File: config.mk
export PLATFORM = ihp-sg13g2
export DESIGN_NAME = svm_strobe_gen
export DESIGN_NICKNAME = d
export VERILOG_FILES = /design/src/rtl/svm_strobe_gen.sv
export SDC_FILE = /design/constraint.sdc
export NUM_CORES = 1
export LEC_CHECK = 0
export ABC_CLOCK_PERIOD_IN_PS = 2700
export BUFFER_PORTS_ARGS = -buffer_cell sg13g2_buf_1
export CORE_MARGIN = 24
export CORE_UTILIZATION = 35
export CTS_BUF_LIST = sg13g2_buf_16
export DETAILED_ROUTE_END_ITERATION = 10
export PLACE_DENSITY = 0.57
export REMOVE_ABC_BUFFERS = 1
export SYNTH_ARGS = -nofsm -noshare
export SYNTH_HDL_FRONTEND = slang
export SYNTH_SLANG_ARGS = --single-unit
File: constraint.sdc
create_clock -name clk -period 2.7 [get_ports clk]
set_clock_uncertainty 0.05 [all_clocks]
set_input_delay 0.27 -clock clk [delete_from_list [all_inputs] [get_ports clk]]
set_output_delay 0.27 -clock clk [all_outputs]
set_load 0.03 [all_outputs]
File: src/rtl/svm_strobe_gen.sv
// svm_strobe_gen
// Capture/release strobe generator for the SVM datapath. Runs a valid/ready
// handshake with the feature-vector source and emits a capture strobe when a
// vector begins. It emits a release strobe PIPE_DEPTH cycles after that
// vector's last beat is accepted. In-flight vectors are counted, and new
// vectors are held off once MAX_INFLIGHT vectors are outstanding.
//
// Parameters:
//   PIPE_DEPTH   : cycles from last-beat accept to release strobe (>= 1)
//   MAX_INFLIGHT : credit limit on captured-but-unreleased vectors (>= 1)
//   CNT_W        : width of inflight (2**CNT_W > MAX_INFLIGHT)
//
// Ports:
//   clk        in   rising-edge clock
//   rst        in   asynchronous active-high reset
//   in_valid   in   source presents a feature beat
//   in_last    in   beat is the final feature of its vector
//   in_ready   out  beat accepted this cycle (combinational from registers)
//   capture_l  out  one-cycle pulse: a new vector has begun
//   release_l  out  one-cycle pulse: a vector's result exits the pipeline
//   inflight   out  vectors captured and not yet released
//   vec_count  out  released vectors, wraps modulo 2**16

module svm_strobe_gen #(
  parameter int unsigned PIPE_DEPTH   = 8,
  parameter int unsigned MAX_INFLIGHT = 4,
  parameter int unsigned CNT_W        = 8
) (
  input  logic             clk,
  input  logic             rst,
  input  logic             in_valid,
  input  logic             in_last,
  output logic             in_ready,
  output logic             capture_l,
  output logic             release_l,
  output logic [CNT_W-1:0] inflight,
  output logic [15:0]      vec_count
);

  localparam int unsigned VC_W = 16;
  localparam logic [CNT_W-1:0] MAX_CNT = CNT_W'(MAX_INFLIGHT);

  typedef enum logic {
    IDLE = 1'b0,
    BUSY = 1'b1
  } state_t;

  state_t                state;
  logic [PIPE_DEPTH-1:0] dly;
  logic                  accept;
  logic                  vstart;
  logic                  vend;

  // Credits only gate the first beat; a vector already in progress is
  // never stalled mid-stream.
  assign in_ready = (state == BUSY) | (inflight < MAX_CNT);

  assign accept = in_valid & in_ready;
  assign vstart = accept & (state == IDLE);
  assign vend   = accept & in_last;

  // The final delay stage is itself the registered release strobe.
  assign release_l = dly[PIPE_DEPTH-1];

  // Vector framing FSM, strobe/delay line, and credit/completion counters.
  always_ff @(posedge clk or posedge rst) begin
    if (rst) begin
      state     <= IDLE;
      dly       <= '0;
      capture_l <= 1'b0;
      inflight  <= '0;
      vec_count <= '0;
    end else begin
      case (state)
        IDLE:    if (accept && !in_last) state <= BUSY;
        BUSY:    if (accept && in_last)  state <= IDLE;
        default: state <= IDLE;
      endcase

      capture_l <= vstart;

      // One bit per cycle of latency; several vectors may be in the line.
      dly <= (dly << 1) | PIPE_DEPTH'(vend);

      // Coincident capture and release leave the count unchanged.
      case ({vstart, release_l})
        2'b10:   inflight <= inflight + CNT_W'(1);
        2'b01:   inflight <= inflight - CNT_W'(1);
        default: inflight <= inflight;
      endcase

      if (release_l) vec_count <= vec_count + VC_W'(1);
    end
  end

endmodule

Yosys cells after proc, flatten, opt, wreduce, memory -nomap -nowiden
Index checks and enable logic that the tools add are counted.
{"block": "op_classes", "mux": 4, "n_bitwise": 6, "n_eq_ne": 2, "magnitude_cmp": 1, "n_reduce_logical": 4, "addsub": 3}
{"op": "$add 16x1->16 const B", "count": 1}
{"op": "$pmux 8 s2", "count": 1}
{"op": "$add 8x1->8 const B", "count": 1}
{"op": "$lt 8x3->1 const B", "count": 1}
{"op": "$or 8x1->8", "count": 1}
{"op": "$sub 8x1->8 const B", "count": 1}
{"op": "$and 1x1->1", "count": 3}
{"op": "$eq 2x1->1 const B", "count": 1}
{"op": "$eq 2x2->1 const B", "count": 1}
{"op": "$logic_and 1x1->1", "count": 2}
{"op": "$mux 1", "count": 2}
{"op": "$pmux 1 s2", "count": 1}
{"op": "$reduce_bool 2->1", "count": 1}
{"op": "$logic_not 1->1", "count": 1}
{"op": "$not 1->1", "count": 1}
{"op": "$or 1x1->1", "count": 1}
{"block": "word_totals", "elab_cells": 25, "output_inout_bits": 27, "ff_bits": 34}

Longest topological paths before layout
Gate-level depths: netlist (run 1).
{"block": "depth", "word_depth": 6, "ltp_mapped": 5}

Least setup slack after synthesis (run 1)
Ideal clock, no wire load.
{"block": "synth_path", "path_type": "reg-to-reg", "start": "register dly[7]", "end": "register vec_count[12]", "stages_incl_launch_ff": 5, "synth_period_minus_slack_ps": 1202, "required_time_ps": 2524, "slack_ps": 1498, "path_buffers": 0, "t_arrival_ps": 1026, "setup_ps": 126, "path_cell_list": "dfrbpq_1 -> nand4_1 -> nor3_2 -> nand4_1 -> xnor2_1"}
{"item": "start: declaration", "line_no": "49", "source": "logic [PIPE_DEPTH-1:0] dly;"}
{"item": "start signal: assignment", "line_no": "83", "source": "dly <= (dly << 1) | PIPE_DEPTH'(vend);"}
{"item": "end signal: assignment", "line_no": "92", "source": "if (release_l) vec_count <= vec_count + VC_W'(1);"}
{"item": "end: declaration", "line_no": "37", "source": "output logic [15:0] vec_count"}

Worst setup path in the final report (run 1)
{"block": "layout_path", "start": "register inflight[5]", "end": "output in_ready"}
{"block": "layout_between", "elab_chain_len": 2}
{"item": "start: declaration", "line_no": "36", "source": "output logic [CNT_W-1:0] inflight,"}
{"item": "start signal: assignment", "line_no": "87", "source": "2'b10: inflight <= inflight + CNT_W'(1);"}
{"item": "start signal: assignment", "line_no": "88", "source": "2'b01: inflight <= inflight - CNT_W'(1);"}
{"item": "start signal: assignment", "line_no": "89", "source": "default: inflight <= inflight;"}
{"item": "$lt 8x3->1", "line_no": "56", "source": "assign in_ready = (state == BUSY) | (inflight < MAX_CNT);"}
{"item": "$or 1x1->1", "line_no": "56"}
{"item": "end: declaration", "line_no": "33", "source": "output logic in_ready,"}
No other way between the ends.

==> results of run 1 <==
==> logic make-up after synthesis <==
kind of cell,Yosys count
flops,34
xor+xnor,20
simple gates,41
mux,5
buf+inv,5
compound gates,7
==> metrics by stage <==
stage	utilization, %	cell area, um2
floorplan	-	2509
global placement	41.10	2756
detailed placement	41.10	2756
global route	47.67	3197
finish	47.67	3197
CTS	47.67	3197
==> worst max-delay path: cells and delay by family, from the launching register on <==
kind,cells,cell delay [ns]
AND/OR/NAND/NOR,4,0.59
flip-flops,1,0.20
buffers and inverters,1,0.15
==> routing by layer <==
layer | GRT usage [%] | up-vias
Metal3 | 5.679 | 4
Metal5 | 0 | -
Metal4 | 0 | 0
Metal2 | 8.016 | 387
Metal1 | - | 498
==> flip-flops by register name, indices dropped and copies added (netlist names) <==
register   flops
capture_l      1
inflight       8
state          1
dly            8
vec_count     16
==> cell usage in the layout, fill, tap and decap left out <==
cell,netlist,routed
nor3_1,2,2
buf_1,0,34
nor2b_1,2,2
dfrbpq_1,34,34
nand2_1,13,13
mux2_1,5,5
and3_1,1,1
nor2_1,4,4
or2_1,1,1
xnor2_1,16,16
nand4_1,5,5
nand3_1,5,5
xor2_1,4,4
o21ai_1,2,2
nor3_2,1,1
a22oi_1,1,1
nor4_1,1,1
nand2b_1,2,2
inv_1,4,10
buf_16,0,9
and4_1,1,1
and2_1,1,1
a21oi_1,4,4
or3_1,2,2
==> worst paths after layout <==
| check | cells after the start | startpoint | endpoint |
|---|---|---|---|
| setup / recovery | 5 | inflight[5] | in_ready |
| hold / removal | 0 | dly[4] | dly[5] |
| setup reg to reg | 4 | dly[7] | vec_count[12] |
| hold reg to reg | 0 | dly[4] | dly[5] |
| max in group asynchronous | 4 | rst | vec_count[6] |
| min in group asynchronous | 2 | rst | vec_count[1] |
==> cell type report <==
class	count	area [um2]	area share [%]
multi-input combinational	73	821.9	25.71
sequential	34	1666	52.10
clock inverter	6	32.66	1.022
inverter	4	21.77	0.6810
clock buffer	9	408.2	12.77
timing repair buffer	34	246.8	7.718
==> power groups by stage <==
stage	Clock [mW]	Sequential, mW	Combinational [mW]
after CTS	0.677	0.708	0.0510
after detailed placement	0	0.712	0.0507
final	0.667	0.707	0.0495
after global routing	0.705	0.710	0.0541
after floorplan	0	0.726	0.0171
after global placement	0	0.712	0.0506
==> metrics.md, run 1 <==
| Metric | Value |
|---|---|
| Max-slew violations | 0 |
| Post-synthesis mux area share | around 3.6% |
| Pwr per Cell Area | 445.4 nW/um2 |
| Synth top cells by count | dfrbpq_1 (34), xnor2_1 (16), nand2_1 (13) |
| Syn avg cell area | 22.49 um2 |
| # DRC | 0 |
| Power share of the clock group | a little under half |
| WL Metal2 | slightly below 2000 um |
| Post-CTS Resized | 0 |
| Hold_buf cts | 0 |
| Skew-Pair Late Insertion Delay | approximately 0.16 ns |
| Reg clk slew, reported paths | 0.02 ns |
| Clock sinks | 34 |
| Maximum resistive drop on vdd | 2571 uV |
| Post-CTS Setup Bufs | 0 |
| First-pass GRT wire length | 6213 um |
| Drt wl/cell | 24.16 um |
| I/O pin count | 31 |
| Pin count of the biggest net entering global routing | 9 |
| Fin Setup TNS | 0 ns |
| Critical Path RT | 2.38 ns |
| Area leader, netlist | dfrbpq_1 |
| Final hold viol count | 0 |
| Place WS | 1.416 ns |
| Hpwl dp | 2946 um |
| Crit-path cells | nor4_1 > nor2b_1 > nand2b_1 > nand2_1 > buf_1 |
| Starting DRT DRC Count | 54 |
| Sw frac | between 10% and 20% |
| Largest family of logic cells by synthesized area | simple AND/OR/NAND/NOR gates |
| Worst min path class | register to register |
| Crit-path slowest cell | nor4_1 |
| Status | completed |
| Final Cycle Share | between 50% and 60% |
| Number of distinct library cells after synthesis | 23 |
| Synth Instances | 112 |
| Fin crit period | 1.421 ns |
| Filler instances | 386 |
| GP Congestion | around 0.5 |
| Vias | 889 |
| Worst slew margin | 89.98% |
| Nets | 160 |
| Post-Place Cells | 145 |
| Seq pwr share | 49.7% |
| Antenna cell count | 0 |
| Post-synth top flop | dfrbpq_1 |
| Synth Warn # | 1 |
| CTS tree | done |
| Gr usage total | 3.360% |
| Most frequent cell after synthesis | dfrbpq_1 |
| Synth area leaders | dfrbpq_1 (66%), xnor2_1 (9.2%), nand2_1 (3.7%) |
| Die height | 132.8 um |
| Port Buffers | 30 |
| Metal3 WL | approximately 1900 um |
| Critical path arrival | 1.10 ns |
| LEAKAGE | 240.1 nW |
| Yosys top cell area share | 66.14% |
| Simple-Gate Fraction of Synth Area | 14.91% |
| Combinational power share | around 3.5% |
| Synthesized area | 2518 um2 |
| Via/cell ratio | 5.556 |
| Final Worst Setup Slack | around 1.3 ns |
| Synth Register Bits | 34 |
| Core area | 6706 um2 |
| RSZ-0062 raised after global routing | false |
| Well Taps | 0 |
| Worst hold slack | approximately 0.14 ns |
| Max-fanout violation count | 0 |
| Compound-gate portion of the synthesized area | 2.592% |
| Die area | 17640 um2 |
| Crit path largest cell delay | ~0.25 ns |
| Clk root buf | buf_16 |
| Internal power component | 1.199 mW |
| Design Power | 1.424 mW |
| Syn-to-layout area delta | 26.95% |
| Peak Freq | around 700 MHz |
| GRT Residual Overflow | 0 |
| Worst Setup Path Type | register to output port |
| Setup slack, reg-to-reg | 1.45 ns |
| Row count | 21 |
| Max Fanout on Critical Path | 5 |
| Vias in the first global route | 957 |
| Max-Cap Viols | 0 |
| TritonCTS Buffers | 9 |
| Initial Utilization | about 38% |
| Clock Path Buffers | 2 |
| Die width | 132.8 um |
| Htree depth | 3 |
| DRT antenna net count | 0 |
| Routed length on Metal4 | 4 um |
| Sequential-to-total area share from yosys stat | 66.14% |
| Critical Path End Type | output port |
| Startpoint Class | register |
| Drt pass-1 iters | 4 |
| Net Sw Power | approximately 0.22 mW |
| Worst Tran Pin Value | 0.2513 ns |
| Ratio of cells with drive above 1 in the final layout | roughly 6.3% |
| Post-Layout Cell Count | 160 |
| Initial antenna violation count | 0 |
| XOR/XNOR Fraction of Synth Area | 11.53% |
| Final setup viols | 0 |
| Top layer used by detailed routing | Metal4 |
| Final WL | 3865 um |
Power figures use the tool's default switching activity.
==> run 2: changes to the inputs <==
- ABC_AREA: unset -> 1
- ABC_CLOCK_PERIOD_IN_PS: 2700 -> 1500
- CORE_ASPECT_RATIO: unset -> 0.5
- PLACE_DENSITY: 0.57 -> 0.56
- clock period: 2.7 -> 1.5 ns (I/O delays scaled with it)
==> run 2 against run 1 <==
  * Cell count increased by 44%
  * Flip-flop and latch count stayed put
  * Register-to-register slack got worse by 1.4 ns
  * Worst hold slack worse by 0.030 ns
  * Routed wire length increased by 24%
  * Sequential share of layout area down 7.5 points
  * Non-clock buffer count is 28 higher
  * Sequential power grew 130%
  * Utilization rose by 1.0 points
  * Global-route usage rose by 0.080 points
  * First-iteration DRC count increased by 15%
==> metrics.md, run 2 <==
| Metric | Value |
|---|---|
| Sequential-to-total area share from yosys stat | 58.44% (-7.7 points) |
| Final WL | 4776 um (+24%) |
| Post-Place Cells | 203 (+40%) |
| Row count | 16 (-24%) |
| Die height | 111.8 um (-16%) |
| Peak Freq | between 600 and 700 MHz |
| Number of distinct library cells after synthesis | 23 (unchanged) |
| Max Fanout on Critical Path | 5 (unchanged) |
| First-pass GRT wire length | 7394 um (+19%) |
| Most frequent cells in the layout | buf_1 (59), dfrbpq_1 (30), inv_1 (18) |
| Area after DPL | 3175 um2 (+15%) |
| Maximum resistive drop on vdd | 11720 uV (+360%) |
| LEAKAGE | 269.7 nW (+12%) |
| Max-fanout violation count | 0 (unchanged) |
| Pin count of the biggest net entering global routing | 9 (unchanged) |
| Initial antenna violation count | 0 (unchanged) |
| I/O pin count | 31 (unchanged) |
| Skew-Pair Late Insertion Delay | 0.16 ns (about the same) |
| CTS tree | done |
| Starting DRT DRC Count | 62 (+15%) |
| Yosys top cell area share | 58.44% (-7.7 points) |
| Drt wl/cell | 20.77 um (-14%) |
| Synth Warn # | 1 (unchanged) |
| GRT Residual Overflow | 0 (unchanged) |
| Crit-path slowest cell | dfrbpq_2 |
| Vias in the first global route | 1220 (+27%) |
| Post-synth top flop | dfrbpq_1 |
| Worst Tran Pin Value | 0.2315 ns (-0.01975 ns) |
| Hpwl dp | 3675 um (+25%) |
| Critical path arrival | 1.46 ns (+0.36 ns) |
| Nets | 230 (+44%) |
| Synthesized area | 2850 um2 (+13%) |
| Die width | 175.6 um (+32%) |
| GP Congestion | 0.4733 (-7.5%) |
| Max-slew violations | 0 (unchanged) |
| Top delay family on crit path | simple AND/OR/NAND/NOR gates |
| Worst Setup Path Type | register to register |
| Status | completed |
| RSZ-0062 raised after global routing | true |
| Fin crit period | 1.467 ns |
| Fin Setup TNS | 0 ns (unchanged) |
| Final Worst Setup Slack | 0.03336 ns (-1.246 ns) |
| Pwr per Cell Area | 1000 nW/um2 (+120%) |
| Worst path bufs/invs | 2 (+1) |
| Clock Path Buffers | 2 (unchanged) |
| Hold_buf cts | 0 (unchanged) |
| Port Buffers | 30 (unchanged) |
| Worst min path class | input port to register |
| Synth Instances | 155 (+38%) |
| Max-Cap Viols | 0 (unchanged) |
| Synth area leaders | dfrbpq_1 (58%), xnor2_1 (7.6%), nand2_1 (3.8%) |
| Place WS | 0.01454 ns (-1.402 ns) |
| Reg clk slew, reported paths | 0.02 ns (about the same) |
| Post-Layout Cell Count | 230 (+44%) |
| Reg with most FFs | vec_count |
| Clk root buf | buf_16 |
| Core area | 7693 um2 (+15%) |
| Gr usage total | 3.440% (+0.080 points) |
| Crit path top cell by count | nand2_2 |
| Syn avg cell area | 18.39 um2 (-18%) |
| Critical Path End Type | register |
| Final Util | 48.70% (+1.0 points) |
| Area leader, netlist | dfrbpq_1 |
| Drt pass-1 iters | 4 (unchanged) |
| Via/cell ratio | 5.078 (-8.6%) |
| Biggest regs | vec_count x16, dly x8, inflight x8 |
| Htree depth | 3 (unchanged) |
| Worst slew margin | 90.77% (+0.79 points) |
| Max reg flops | 16 (unchanged) |
| Final setup viols | 0 (unchanged) |
| Design Power | 3.748 mW (+160%) |
| # DRC | 0 (unchanged) |
| Final hold viol count | 0 (unchanged) |
| Critical Path RT | 1.49 ns (-0.89 ns) |
| Commonest non-fill, non-tap cell in the layout | buf_1 |
| Antenna cell count | 0 (unchanged) |
| Syn-to-layout area delta | 31.45% |
| Well Taps | 0 (unchanged) |
| Most frequent cell after synthesis | dfrbpq_1 |
| Final Cycle Share | 97.78% |
| Crit path largest cell delay | 0.18 ns (-0.07 ns) |
| TritonCTS Buffers | 9 (unchanged) |
| Vias | 1168 (+31%) |
| Final Cell Area | 3747 um2 (+17%) |
| Initial Utilization | 37.05% (-0.50 points) |
| Startpoint Class | register |
| DRT antenna net count | 0 (unchanged) |
| Synth top cells by count | dfrbpq_1 (34), nand2_1 (15), xnor2_1 (15), inv_1 (13), a21oi_1 (10) |
| Ratio of cells with drive above 1 in the final layout | 17.83% (+12 points) |
| Die area | 19640 um2 (+11%) |
| Crit-path cells | nor2_2 > nand2_2 > nor2b_2 > nand3_1 > nand2_2 > inv_2 > nand2_2 > o21ai_1 > buf_1 > a21oi_2 > nand2b_1 > nand3_1 > a21oi_1 > nand3b_1 > nand2_1 |
| Clock sinks | 34 (unchanged) |
| Synth Register Bits | 34 (unchanged) |
| Worst hold slack | 0.1075 ns (-0.03005 ns) |
## run 2: changes by cell type after synthesis, sizes merged, moves of 2 or more
cell and change:
inv +11, nand2 +9, nor2 +8, a21oi +6, nor2b +6, mux2 -5
nand2b +5, o21ai +5, nand4 -4, and2 +2, nand3 +2, nand3b +2
or3 -2
## run 2: what timing repair did
item,in CTS,in global routing
endpoints found under the setup margin,0,6
gates resized for setup,0,15
setup buffers,0,12
## run 2: metal layers
metal | GRT usage (%) | vias to the layer above | wire length, um
Metal1 | - | 669 | -
Metal2 | 8.517 | 499 | 2788
Metal3 | 5.602 | 0 | 1987
Metal4 | 0 | 0 | 0
Metal5 | 0 | - | 0
## run 2: area by class of cell
cell class,count,area (um2)
clock inverters,6,32.66
inverters,15,87.09
repair buffers,62,455.4
flip-flops and latches,34,1673
multi-input cells,104,1090
fillers,448,3946
clock buffers,9,408.2
## run 2: kinds of logic (layout without fill, tap and decap cells)
logic type | Yosys count | in the layout | share of synthesized area, %
xor gates and xnor gates | 20 | 20 | 10.18
buffers and inverters | 17 | 92 | 4.329
and+or+nand+nor | 65 | 65 | 20.88
DFF | 34 | 34 | 58.44
AOI/OAI and AO/OA | 19 | 19 | 6.172
## run 2: worst paths after layout
check,depth (start not counted),startpoint,slack (ns),endpoint
worst min-delay path,2,in_last,0.11,dly[0]
max in group asynchronous,4,rst,0.73,vec_count[1]
min in group asynchronous,2,rst,0.25,state
worst max register to register,15,inflight[3],0.03,inflight[6]
worst max-delay path,15,inflight[3],0.03,inflight[6]
worst min register to register,0,dly[4],0.14,dly[5]
## run 2: where the power goes
part	switching [mW]	total [mW]	internal, mW
Clock	0.321	1.20	0.881
Combinational	0.565	0.935	0.370
Sequential	0.0870	1.61	1.52
Total	0.973	3.75	2.78
==> run 3: changes to the inputs <==
- BUFFER_PORTS_ARGS: -buffer_cell sg13g2_buf_1 -> unset
- DONT_BUFFER_PORTS: unset -> 1
- PLACE_DENSITY: 0.56 -> 0.52
==> run 3 against run 2 <==
  * Via count fell by 2.6%
  * Critical path type unchanged
  * Critical path depth rose by 2
  * Utilization fell by 2.2 points
  * Largest cell class unchanged
  * Maximum frequency rose by 0.67%
  * Sequential power barely moved
  * Worst hold slack got worse by 0.063 ns
  * Routed wire length rose by 3.2%
  * Combinational power fell by 4.3%
  * Cell area fell by 4.6%
  * Flip-flop and latch count did not move
  * Count of clock-buffer cells in the layout did not move
  * Largest power group unchanged
  * Total power fell by 1.5%
  * Critical endpoint is now inflight[7]
==> metrics.md, run 3 (synthesis gave the netlist of run 2 again) <==
| Metric | Value |
|---|---|
| Status | completed |
| Design Power | 3.692 mW (-1.5%) |
| Vias | 1138 (-2.6%) |
| Max-Cap Viols | 0 (unchanged) |
| Well Taps | 0 (unchanged) |
| Place WS | 0.01315 ns (-0.001390 ns) |
| Critical path arrival | 1.45 ns (about the same) |
| Row count | 16 (unchanged) |
| Crit-path cells | nor2_2 > nand2_2 > nor2b_2 > nand3_1 > nand2_2 > inv_2 > nand2_2 > o21ai_1 > nand2_1 > nand2_2 > nand2_2 > nand2_2 > nand3_1 > nand2_1 > nand2b_1 > nor2b_2 > nor2b_1 |
| Setup slack, reg-to-reg | 0.04 ns (about the same) |
| Post-Layout Cell Count | 207 (-10%) |
| Final Cycle Share | 97.13% (-0.65 points) |
| Fin Setup TNS | 0 ns (unchanged) |
| Max-slew violations | 0 (unchanged) |
| LEAKAGE | 281.7 nW (+4.5%) |
| Power share of the clock group | 32.6% (+0.5 points) |
| Final hold viol count | 0 (unchanged) |
| RSZ-0062 raised after global routing | true |
| Commonest non-fill, non-tap cell in the layout | buf_1 |
| Hpwl dp | 3805 um (+3.5%) |
| TritonCTS Buffers | 9 (unchanged) |
| Worst hold slack | 0.04486 ns (-0.06264 ns) |
| Final Cell Area | 3576 um2 (-4.6%) |
| Biggest regs | vec_count x16, dly x8, inflight x8 |
| Seq pwr share | 43.1% (about the same) |
| Fin crit period | 1.457 ns (-0.009722 ns) |
| Worst slew margin | 90.28% (-0.49 points) |
| CTS tree | done |
| Vias in the first global route | 1202 (-1.5%) |
| Core area | 7693 um2 (unchanged) |
| GP Congestion | 0.4866 (+2.8%) |
| CP Depth | 17 (+2) |
| DRT antenna net count | 0 (unchanged) |
| Die area | 19640 um2 (unchanged) |
| Die width | 175.6 um (unchanged) |
| Antenna cell count | 0 (unchanged) |
| Post-Place Cells | 184 (-9.4%) |
| Clk root buf | buf_16 |
| Worst path bufs/invs | 1 (-1) |
| Final Worst Setup Slack | 0.04308 ns (+0.009722 ns) |
| Area after DPL | 3041 um2 (-4.2%) |
| Final setup viols | 0 (unchanged) |
| Critical Path End Type | register |
| # DRC | 0 (unchanged) |
| Drt wl/cell | 23.81 um (+15%) |
| Nets | 207 (-10%) |
| I/O pin count | 31 (unchanged) |
| Die height | 111.8 um (unchanged) |
| Gr usage total | 3.658% (+0.22 points) |
| Initial antenna violation count | 0 (unchanged) |
| R2r worst-path depth | 17 (+2) |
| Critical Path RT | 1.49 ns (about the same) |
| Drt pass-1 iters | 4 (unchanged) |
| Reg clk slew, reported paths | 0.02 ns (about the same) |
| GRT Residual Overflow | 0 (unchanged) |
| Crit path top cell by count | nand2_2 |
| Most frequent cells in the layout | buf_1 (36), dfrbpq_1 (30), inv_1 (17) |
| Crit path largest cell delay | 0.18 ns (about the same) |
| Pin count of the biggest net entering global routing | 9 (unchanged) |
| Via/cell ratio | 5.498 (+8.3%) |
| Filler instances | 450 (+0.45%) |
| Startpoint Class | register |
| Top delay family on crit path | simple AND/OR/NAND/NOR gates |
| Max reg flops | 16 (unchanged) |
| Crit-path slowest cell | dfrbpq_2 |
| Max-fanout violation count | 0 (unchanged) |
| Htree depth | 3 (unchanged) |
| Net Sw Power | 0.9616 mW (-1.1%) |
| Reg with most FFs | vec_count |
| Final WL | 4929 um (+3.2%) |
| Ratio of cells with drive above 1 in the final layout | 19.32% (+1.5 points) |
| Clock sinks | 34 (unchanged) |
| Combinational power share | 24.2% (-0.7 points) |
| Initial Utilization | 37.05% (unchanged) |
| R2R Path End | inflight[7] |
| Peak Freq | 686.4 MHz (+0.67%) |
| Skew-Pair Late Insertion Delay | 0.16 ns (about the same) |
| Reg-to-reg startpoint | inflight[2] |
| Worst min path class | input port to register |
| Internal power component | 2.730 mW (-1.6%) |
| Port Buffers | 0 (-100%) |
| Worst Setup Path Type | register to register |
| Final Util | 46.49% (-2.2 points) |
| Starting DRT DRC Count | 38 (-39%) |
| First-pass GRT wire length | 7776 um (+5.2%) |
| Max Fanout on Critical Path | 5 (unchanged) |
| Worst setup path endpoint | inflight[7] |
| Clock Path Buffers | 2 (unchanged) |
| Sw frac | 26.04% (+0.094 points) |
| Worst Tran Pin Value | 0.2438 ns (+0.01232 ns) |
| Maximum resistive drop on vdd | 9899 uV (-16%) |
| Pwr per Cell Area | 1032 nW/um2 (+3.2%) |
| CP Launch Point | inflight[2] |
| Syn-to-layout area delta | 25.46% |
-- run 3: layer usage --
| layer | routed length [um] | global-route usage, % | part of all wire, % | up-vias |
|---|---|---|---|---|
| Metal1 | - | - | - | 629 |
| Metal2 | 2598 | 8.470 | 53 | 505 |
| Metal3 | 2325 | 6.379 | 47 | 2 |
| Metal4 | 0 | 0.02340 | 0 | 2 |
| Metal5 | 5 | 0 | 0.10 | - |
-- run 3: final cells by class --
| cell class | instances | area (um2) | share of cell area, % |
|---|---|---|---|
| Clock buffer | 9 | 408.2 | 11.42 |
| Clock inverter | 6 | 32.66 | 0.9132 |
| Inverter | 15 | 88.91 | 2.486 |
| Multi-Input combinational cell | 104 | 1080 | 30.19 |
| Sequential cell | 34 | 1673 | 46.78 |
| Timing Repair Buffer | 39 | 293.9 | 8.219 |
-- run 3: worst min path at each step --
stage | from | endpoint | slack (ns) | cells past startpoint
2_1_floorplan | dly[0] | dly[1] | 0.13 | 0
3_3_place_gp | dly[0] | dly[1] | 0.14 | 0
3_5_place_dp | dly[1] | dly[2] | 0.14 | 0
4_1_cts | in_last | dly[0] | 0.03 | 1
5_1_grt | in_last | dly[0] | 0.03 | 1
6_report | in_last | dly[0] | 0.04 | 1
-- run 3: repair_timing --
action	CTS	global route
hold buffers	0	0
setup endpoints to repair	0	6
gates resized for setup	0	13
setup buffers	0	8
-- run 3: power by group through the flow --
stage / Sequential (mW) / Clock, mW / Combinational (mW)
after floorplan: 1.79 / 0 / 0.430
after global placement: 1.59 / 0 / 0.875
after detailed placement: 1.60 / 0 / 0.871
after CTS: 1.59 / 1.22 / 0.875
after global routing: 1.61 / 1.26 / 0.999
final: 1.59 / 1.20 / 0.895
